[config.mk]
export PLATFORM = ihp-sg13g2
export DESIGN_NAME = gf4_mulxor_sqsc_pipe
export DESIGN_NICKNAME = d
export VERILOG_FILES = /design/src/rtl/gf4_mulxor_sqsc_pipe.sv
export SDC_FILE = /design/constraint.sdc
export NUM_CORES = 1
export LEC_CHECK = 0
export ABC_AREA = 1
export BUFFER_PORTS_ARGS = -buffer_cell sg13g2_buf_4
export CORE_ASPECT_RATIO = 1.25
export CORE_MARGIN = 22
export CORE_UTILIZATION = 49
export DETAILED_ROUTE_END_ITERATION = 6
export GPL_ROUTABILITY_DRIVEN = 0
export HOLD_SLACK_MARGIN = 0.1
export PLACE_DENSITY = 0.76
export SLEW_MARGIN = 40
export SYNTH_ARGS = -nofsm -noshare
export SYNTH_HDL_FRONTEND = slang
export SYNTH_SLANG_ARGS = --single-unit
[constraint.sdc]
create_clock -name clk -period 1.8 [get_ports clk]
set_input_delay 0 -clock clk [delete_from_list [all_inputs] [get_ports clk]]
set_output_delay 0 -clock clk [all_outputs]
set_load 0.02 [all_outputs]
[src/rtl/gf4_mulxor_sqsc_pipe.sv]
// gf4_mulxor_sqsc_pipe
// Masked GF(4) multiply-XOR-square-scale stage for the AES S-box datapath.
// The cross-share products form ta/tb. N_COPIES guarded and refreshed copies
// are registered, with even copies carrying ta and odd copies carrying tb.
// Each copy is then compressed to 2 bits. The stage registers hold whenever
// in_valid is low, so no transitional leakage occurs on idle cycles.
// Optional build macro: GF4MXS_OUT_REG_EN adds an output register on the
// compressed bits. This cuts the XOR glitch path and raises latency to 2.
module gf4_mulxor_sqsc_pipe #(
    parameter int N_COPIES = 4,
    parameter int CNT_W    = 8
) (
    input  logic                  clk,
    input  logic                  rst,
    input  logic                  in_valid,
    input  logic [3:0]            share0,
    input  logic [3:0]            share1,
    input  logic [N_COPIES-1:0]   guards,
    input  logic [N_COPIES-1:0]   random,
    output logic                  out_valid,
    output logic [2*N_COPIES-1:0] out_shares,
    output logic [CNT_W-1:0]      op_cnt
);

    logic w_a0, w_b0, w_c0, w_d0, w_a1, w_b1, w_c1, w_d1;
    logic [3:0] w_ta, w_tb;
    logic [3:0] r_stage [N_COPIES];
    logic [2*N_COPIES-1:0] w_comp;
    logic r_v1;
    logic [CNT_W-1:0] r_op_cnt;

    assign {w_d0, w_c0, w_b0, w_a0} = share0;
    assign {w_d1, w_c1, w_b1, w_a1} = share1;

    // Nonlinear functions from the cross-share products (no input register)
    always_comb begin
        w_ta[0] = w_b0 ^ (w_a0 & w_c0) ^ (w_b0 & w_c0) ^ (w_a0 & w_d0);
        w_ta[1] = (w_a0 & w_c1) ^ (w_b0 & w_c1) ^ (w_a0 & w_d1);
        w_ta[2] = w_b1 ^ w_d0 ^ (w_a1 & w_c0) ^ (w_b1 & w_c0) ^ (w_a1 & w_d0);
        w_ta[3] = w_d1 ^ (w_a1 & w_c1) ^ (w_b1 & w_c1) ^ (w_a1 & w_d1);
        w_tb[0] = w_a0 ^ w_b0 ^ (w_b0 & w_c0) ^ (w_a0 & w_d0) ^ (w_b0 & w_d0);
        w_tb[1] = (w_b0 & w_c1) ^ (w_a0 & w_d1) ^ (w_b0 & w_d1);
        w_tb[2] = w_a1 ^ w_b1 ^ w_c0 ^ w_d0 ^ (w_b1 & w_c0) ^ (w_a1 & w_d0)
                  ^ (w_b1 & w_d0);
        w_tb[3] = w_c1 ^ w_d1 ^ (w_b1 & w_c1) ^ (w_a1 & w_d1) ^ (w_b1 & w_d1);
    end

    // Stage registers: load the guarded, refreshed copies only on accepted input
    always_ff @(posedge clk) begin
        if (rst) begin
            for (int k = 0; k < N_COPIES; k++) r_stage[k] <= 4'b0000;
        end else if (in_valid) begin
            for (int k = 0; k < N_COPIES; k++) begin
                if (k % 2 == 0) begin
                    r_stage[k] <= {w_ta[3] ^ guards[k],
                                   w_ta[2] ^ guards[k] ^ random[k],
                                   w_ta[1] ^ guards[k],
                                   w_ta[0] ^ guards[k] ^ random[k]};
                end else begin
                    r_stage[k] <= {w_tb[3] ^ guards[k],
                                   w_tb[2] ^ guards[k] ^ random[k],
                                   w_tb[1] ^ guards[k],
                                   w_tb[0] ^ guards[k] ^ random[k]};
                end
            end
        end
    end

    // Compression: the guards cancel pairwise, and the random bit remains as the mask
    always_comb begin
        w_comp = '0;
        for (int k = 0; k < N_COPIES; k++) begin
            w_comp[2*k]   = r_stage[k][0] ^ r_stage[k][1];
            w_comp[2*k+1] = r_stage[k][2] ^ r_stage[k][3];
        end
    end

    // Stage-1 valid and accepted-operation counter (wraps silently)
    always_ff @(posedge clk) begin
        if (rst) begin
            r_v1     <= 1'b0;
            r_op_cnt <= '0;
        end else begin
            r_v1 <= in_valid;
            if (in_valid) r_op_cnt <= r_op_cnt + CNT_W'(1);
        end
    end

    assign op_cnt = r_op_cnt;

`ifdef GF4MXS_OUT_REG_EN
    logic [2*N_COPIES-1:0] r_out;
    logic r_v2;

    // Output register on the compressed bits, loaded only behind a valid stage 1
    always_ff @(posedge clk) begin
        if (rst) begin
            r_out <= '0;
            r_v2  <= 1'b0;
        end else begin
            r_v2 <= r_v1;
            if (r_v1) r_out <= w_comp;
        end
    end

    assign out_shares = r_out;
    assign out_valid  = r_v2;
`else
    assign out_shares = w_comp;
    assign out_valid  = r_v1;
`endif

endmodule
## Word level (Yosys, flattened, before mapping)

Memory sizes are Yosys's and may differ from the RTL's.
Index checks and enable logic that the tools add are counted.

- Bits in registers: 9
- Bits in writable memories: 16
- Bits of input ports: 19
- Output and inout port bits: 17
- Word-level logic and storage cells: 93
- Memories kept: 1

- $add $sub $neg: 1
- Muxes and demuxes: 9
- Bitwise operators: 80

Memory list:

| name | words | bits a word | read ports | clocked after memory_dff | write ports | line | RTL |
|---|---|---|---|---|---|---|---|
| r_stage | 4 | 4 | 4 | 0 | 4 | 27 | `logic [3:0] r_stage [N_COPIES];` |

Operators with widths:

| operator | count |
|---|---|
| $xor 1x1->1 | 60 |
| $and 1x1->1 | 16 |
| $mux 4 | 4 |
| $add 8x1->8 const B | 1 |
| $mux 1 | 5 |
| $or 1x1->1 | 4 |

## Longest topological paths before layout

Gate-level depths: netlist of the first run.

- Depth after elaboration: 9
- Depth in mapped cells: 8
- Gate-level depth less buffers: 8

## Worst setup path before layout of the first run

No wires, ideal clock.

- Path type: reg-to-reg
- Start: register r_op_cnt[0], in the netlist op_cnt[0]
- End: register r_op_cnt[5], in the netlist op_cnt[5]
- Library setup time: 129 ps
- Arrival: 779 ps
- Required time: 1671 ps
- Slack: 892 ps
- Stages on the path, launching flop included: 6
- Path buffers: 0
- Period minus slack after synthesis: 908 ps
- Path through: dfrbpq_1 > nand3_1 > nor3_2 > and2_1 > nor2_1 > nor3_1

- Cells in the longest elaborated chain, start to end: 1

Ends and longest elaborated chain:

| element | line | RTL |
|---|---|---|
| start, declared | 30 | `logic [CNT_W-1:0] r_op_cnt;` |
| start signal, assigned | 85 | `if (in_valid) r_op_cnt <= r_op_cnt + CNT_W'(1);` |
| $add 8x1->8 | 85 |  |

No other way between the ends.
A chain may end at the register's enable or synchronous reset.

## Final worst setup path of the first run

- Start: register r_op_cnt[0], in the netlist op_cnt[0]
- End: register r_op_cnt[7], in the netlist op_cnt[7]

Same word-level chain as after synthesis.

==> results.cfg, run 1 <==
[cts]
path_clk_slew_ps = 50
clk_latency_ps = 200
cts_root_buf = buf_4
cts_sinks = 25
numCtsBuffers = 5
cts_tree = done
cts_max_level = 2
ctsHoldBuffers = 6
cts_setup_buffers = 0
cts.repair.resized = 0
ctsLongestPathBuffers = 2

[job]
max-cap-violations = 0

[floorplan]
core_area_um2 = 5590
taps = 0
chipWidth_um = 112
dieHeight_um = 129
row_count = 22
initial_core_util = 0.502
die_area_um2 = 14400
io-pin-count = 36

[sta]
min_period_ps = 953
setup_tns_ps = 0
finalSetupViolCount = 0
fin_skew_ps = 3.57
drv_fanout = 0
rsz0062_at_grt = no
slew_viol_final = 0
fmax_ghz = 1.05
tightestPinTransition_ps = 183
hold_viol = 0
min_period_over_period = 0.529
slew_headroom = 0.927

[logic_synthesis]
synth_cells = 214
ys_seq_area_frac = 0.437
synth_seq_cells = 25
avgSynthCellArea_um2 = 13.1
ys_types = 21
ys_warn_count = 1
synth_area_um2 = 2810

[global_route]
grt_pass1_wl_um = 8090
antenna_found_initial = 0
grt_max_degree = 9
grt_pass1_vias = 1446
grt_usage = 0.0517
grt_remaining_overflow = 0

[drt]
num_vias = 1411
first_pass_iters = 4
avgRoutedWirePerCell_um = 17.3
totalWireLength_um = 4990
first_iter_violations = 52
drc = 0
ant_nets = 0
viasPerCell = 4.90

[setup_path]
crit_buf_inv = 0
arrival_ps = 1030
worstSetupPathType = flip-flop to flip-flop
cp_cell_sequence = nand3_1 > nor3_2 > nand2_2 > nor2b_2 > nor2_1 > nor2_1
cp_max_fo = 5
crit_top_cell = nor2_1
critical-path-slowest-cell = dfrbpq_1
endpoint_kind = flip-flop
crit_required_ps = 1880
startpoint_type = flip-flop
crit_family = simple AND/OR/NAND/NOR gates
cpPeakStageDelay_ps = 230

[placement]
hpwl_um = 3980
port-buffer-count = 35

[finish]
multi_input_area_um2 = 1420
fillers = 313
area_growth_pct = 31.0
nets = 306
drive_above_1_share = 0.160
n_antenna_cell = 0
regArea_um2 = 1220

[power_and_ir_drop]
leakagePower_nw = 135
p_total_mw = 1.25
ir_worst_vdd_uv = 2870
pwr_density_cell_nw_per_um2 = 339

[outcome]
status = finished, final reports clean

[worst_hold_path]
worstHoldPathType = input port to flip-flop
==> layer usage <==
| metal | vias up | GRT usage | wire (µm) |
|---|---|---|---|
| Metal1 | 823 | - | - |
| Metal2 | 580 | 0.137 | 2820 |
| Metal3 | 8 | 0.0780 | 2140 |
| Metal5 | - | 0 | 0 |
| Metal4 | 0 | 0 | 28 |
==> cell type report <==
class | count | share of cell area
clock inverters | 3 | 0.00444
tie cells | 25 | 0.0494
flip-flops and latches | 25 | 0.333
inverters | 22 | 0.0331
clock buffers | 5 | 0.0197
multi-input cells | 163 | 0.387
repair buffers | 45 | 0.173
==> flip-flops by register name, indices dropped and copies added (netlist names) <==
name / flops
out_valid: 1
op_cnt: 8
r_stage: 16
==> synth_stat cells (all sizes together) <==
cell type / instances / area share
a21oi: 2 / 0.0065
and2: 1 / 0.0032
buf: 3 / 0.0097
dfrbpq: 25 / 0.44
inv: 22 / 0.043
nand2: 80 / 0.21
nand2b: 2 / 0.0065
nand3: 31 / 0.10
nand4: 4 / 0.016
nor2: 11 / 0.030
nor2b: 2 / 0.0091
nor3: 6 / 0.022
o21ai: 8 / 0.026
or2: 1 / 0.0032
tiehi: 1 / 0.0026
xnor2: 7 / 0.036
xor2: 8 / 0.041
==> logic make-up (layout without fill, tap and decap cells) <==
| logic type | count (synthesis) | after routing | synth area share |
|---|---|---|---|
| AO/OA/AOI/OAI | 10 | 10 | 0.0323 |
| XOR/XNOR | 15 | 15 | 0.0776 |
| buffers and inverters | 25 | 75 | 0.0530 |
| flip-flops | 25 | 25 | 0.437 |
| other | 1 | 25 | 0.00259 |
| AND/OR/NAND/NOR | 138 | 138 | 0.398 |
==> metrics by stage <==
step           utilization  cell area, µm²  hold WS [ps]  worst slack, ps  instances
2_1_floorplan            -            2980          71.3              892        238
3_3_place_gp         0.624            3490           176              911        274
3_5_place_dp         0.624            3490           179              876        274
4_1_cts              0.658            3680           143              851        288
5_1_grt              0.658            3680           160              781        288
6_report             0.658            3680           149              847        288
==> layout by cell type (no fill, tap or decap) <==
master / count
o21ai_1: 8
nand2b_1: 2
xnor2_1: 7
dfrbpq_1: 25
buf_4: 40
dlygate4sd3_1: 6
nand3_1: 31
inv_2: 1
nand4_1: 4
nor2_2: 1
tiehi: 25
nand2_1: 79
nor3_2: 1
buf_1: 4
inv_1: 24
a21oi_1: 2
nor2_1: 10
xor2_1: 8
and2_1: 1
nor3_1: 5
or2_1: 1
nand2_2: 1
nor2b_2: 2
==> tightest hold or removal path, stage by stage <==
cell and delay (ps):
buf_4 70, nand4_1 70, nand3_1 90, nand3_1 50
nand2_1 40
==> worst paths after layout <==
path	startpoint	to	slack, ps	cells past startpoint
setup / recovery	op_cnt[0]$_SDFFE_PP0P_	op_cnt[7]$_SDFFE_PP0P_	850	6
hold / removal	share0[2]	r_stage[0][12]$_SDFFCE_PN0P_	150	5
setup reg to reg	op_cnt[0]$_SDFFE_PP0P_	op_cnt[7]$_SDFFE_PP0P_	850	6
hold reg to reg	r_stage[0][15]$_SDFFCE_PN0P_	r_stage[0][15]$_SDFFCE_PN0P_	300	2
==> where the power goes <==
group / switching [mW] / internal (mW)
Combinational: 0.111 / 0.104
Sequential: 0.0141 / 0.792
Clock: 0.119 / 0.108
Total: 0.244 / 1.00
No activity file was read; power rests on OpenSTA's default activity.
==> run 2: changes to the inputs <==
--- a/config.mk
+++ b/config.mk
@@ -5,7 +5,7 @@
 export SDC_FILE = /design/constraint.sdc
 export NUM_CORES = 1
 export LEC_CHECK = 0
-export ABC_AREA = 1
+export ABC_AREA = 0
 export BUFFER_PORTS_ARGS = -buffer_cell sg13g2_buf_4
 export CORE_ASPECT_RATIO = 1.25
 export CORE_MARGIN = 22
@@ -13,7 +13,7 @@
 export DETAILED_ROUTE_END_ITERATION = 6
 export GPL_ROUTABILITY_DRIVEN = 0
 export HOLD_SLACK_MARGIN = 0.1
-export PLACE_DENSITY = 0.76
+export PLACE_DENSITY = 0.78
 export SLEW_MARGIN = 40
 export SYNTH_ARGS = -nofsm -noshare
 export SYNTH_HDL_FRONTEND = slang
==> constraint.sdc (replaced) <==
create_clock -name clk -period 0.85 [get_ports clk]
set_input_delay 0 -clock clk [delete_from_list [all_inputs] [get_ports clk]]
set_output_delay 0 -clock clk [all_outputs]
set_load 0.02 [all_outputs]
==> results.cfg, run 2 <==
[outcome]
status = complete, but fails checks
violations = setup timing

[setup_path]
worstSetupPathType = flip-flop to flip-flop
critical-path-slowest-cell = and4_2
crit_family = simple AND/OR/NAND/NOR gates
arrival_ps = 930
cpPeakStageDelay_ps = 210
endpoint_kind = flip-flop
startpoint_type = flip-flop
crit_required_ps = 920
crit_buf_inv = 0
cp_cell_sequence = and4_2 > nand4_1 > xor2_1 > nor2_1
cp_max_fo = 4

[sta]
fmax_ghz = 1.16
slew_headroom = 0.916
min_period_over_period = 1.01
drv_fanout = 0
fin_skew_ps = 0.577
worst_slack_ps = -10.0
fin_hold_ws_ps = 111
tightestPinTransition_ps = 211
slew_viol_final = 0
hold_viol = 0
finalSetupViolCount = 1
rsz0062_at_grt = yes
min_period_ps = 860

[logic_synthesis]
avgSynthCellArea_um2 = 14.7
synth_cells = 219
ys_seq_area_frac = 0.379
yosysTopAreaCell = dfrbpq_1
yosysMostFrequentCell = nand3_1
ys_warn_count = 1
synth_top_flop_cell = dfrbpq_1
synth_seq_cells = 25
yosys-top-cells-area = dfrbpq_1, xor2_1, nand3_1
ys_types = 29
synth_common_cells = nand3_1, dfrbpq_1, xor2_1
synth.top_cell.area_share = 0.379
synth_area_um2 = 3230

[cts]
numCtsBuffers = 5
clk_latency_ps = 190
cts_tree = done
cts_sinks = 25
cts_root_buf = buf_4
ctsLongestPathBuffers = 2
path_clk_slew_ps = 50
cts_max_level = 2

[finish]
regArea_um2 = 1230
layout_common_cells = buf_4, nand3_1, tiehi
postLayoutCoreUtil = 0.657
n_antenna_cell = 0
nets = 322
multi_input_area_um2 = 1830
layout_commonest_cell = buf_4
regMostFlops = r_stage
area_growth_pct = 28.3
finalNonFillerCells = 304
fillers = 352
largest_reg_flops = 16
drive_above_1_share = 0.158

[floorplan]
core_area_um2 = 6300
dieHeight_um = 135
taps = 0
row_count = 23
io-pin-count = 36
die_area_um2 = 15700
chipWidth_um = 117
initial_core_util = 0.512

[placement]
pre_cts_ws_ps = -0.593
port-buffer-count = 35
hpwl_um = 5050
dp_cells = 290

[drt]
first_pass_iters = 4
avgRoutedWirePerCell_um = 20.6
totalWireLength_um = 6270
first_iter_violations = 110
ant_nets = 0
viasPerCell = 5.66
drc = 0
num_vias = 1720

[global_route]
antenna_found_initial = 0
grt_pass1_vias = 1691
grt_pass1_wl_um = 9800
grt_usage = 0.0559
grt_remaining_overflow = 0
grt_max_degree = 9

[power_and_ir_drop]
p_clk_frac = 0.177
p_sw_frac = 0.203
pwr_density_cell_nw_per_um2 = 661
p_seq_frac = 0.627
cellInternalPower_mw = 2.18
ir_worst_vdd_uv = 2840
p_total_mw = 2.74
leakagePower_nw = 154
pwr-share-comb = 0.196
switchingPower_mw = 0.556

[job]
max-cap-violations = 0

[worst_hold_path]
worstHoldPathType = input port to flip-flop
## run 2: changes by cell type in the layout (fill, tap and decap cells not counted), moves of 6 or more
cell	delta
buf_1	+16
a22oi_1	+6
or3_1	+6
nand3b_1	+9
nand2b_1	+7
nand2_1	-67
and3_1	+6
inv_1	-17
nor2b_1	+11
xor2_1	+11
o21ai_1	+6
## run 2: worst min-delay path, stage by stage
cell and delay, ps:
buf_4 60, xor2_1 90, nand4_1 50, nand3_1 60
## run 2: per-layer routing
layer	part of all wire	routed length, µm	track usage	vias up
Metal2	0.57	3570	0.153	761
Metal5	0	0	0	-
Metal4	0.018	113	0	0
Metal1	-	-	-	932
Metal3	0.41	2580	0.0815	27
## run 2: final timing paths
kind                                startpoint                      endpoint  slack (ps)  depth (start not counted)
setup / recovery        op_cnt[0]$_SDFFE_PP0P_        op_cnt[7]$_SDFFE_PP0P_         -10                          4
hold / removal                       random[0]   r_stage[0][0]$_SDFFCE_PN0P_         110                          4
setup reg to reg        op_cnt[0]$_SDFFE_PP0P_        op_cnt[7]$_SDFFE_PP0P_         -10                          4
hold reg to reg   r_stage[0][12]$_SDFFCE_PN0P_  r_stage[0][12]$_SDFFCE_PN0P_         340                          2
## run 2: layout make-up
class / count / share of cell area
Multi-Input combinational cell: 177 / 0.442
Inverter: 4 / 0.00526
Timing Repair Buffer: 65 / 0.190
Tie cell: 25 / 0.0438
Clock inverter: 3 / 0.00394
Sequential cell: 25 / 0.297
Clock buffer: 5 / 0.0175
## run 2: logic make-up (layout without fill, tap and decap cells)
family / count (synthesis) / count (layout) / synth area share
mux: 3 / 3 / 0.0169
simple gates: 123 / 123 / 0.364
flops: 25 / 25 / 0.379
compound gates: 29 / 29 / 0.0882
buf+inv: 16 / 77 / 0.0506
other cells: 1 / 25 / 0.00225
xor+xnor: 22 / 22 / 0.0989
## run 2: what timing repair did
| action | CTS | global route |
|---|---|---|
| hold endpoints to repair | 8 | 0 |
| resized for setup | 0 | 0 |
| setup buffers | 0 | 0 |
| pin swaps | 1 | 1 |
| hold buffers | 6 | 0 |
| cloned | 0 | 0 |
| setup endpoints to repair | 1 | 4 |
## run 2: power by group through the flow
stage               Sequential, mW  Clock [mW]  Combinational (mW)
floorplan                     1.74           0               0.303
global placement              1.74           0               0.512
detailed placement            1.74           0               0.519
CTS                           1.72       0.502               0.538
global route                  1.72       0.546               0.585
finish                        1.72       0.484               0.538
## run 2: per-stage QoR
stage	instance area, µm²	setup TNS [ps]
3_5_place_dp	3960	-0.593
5_1_grt	4140	-105
4_1_cts	4140	-11.5
2_1_floorplan	3410	-23.5
6_report	4140	-10.0
3_3_place_gp	3960	0
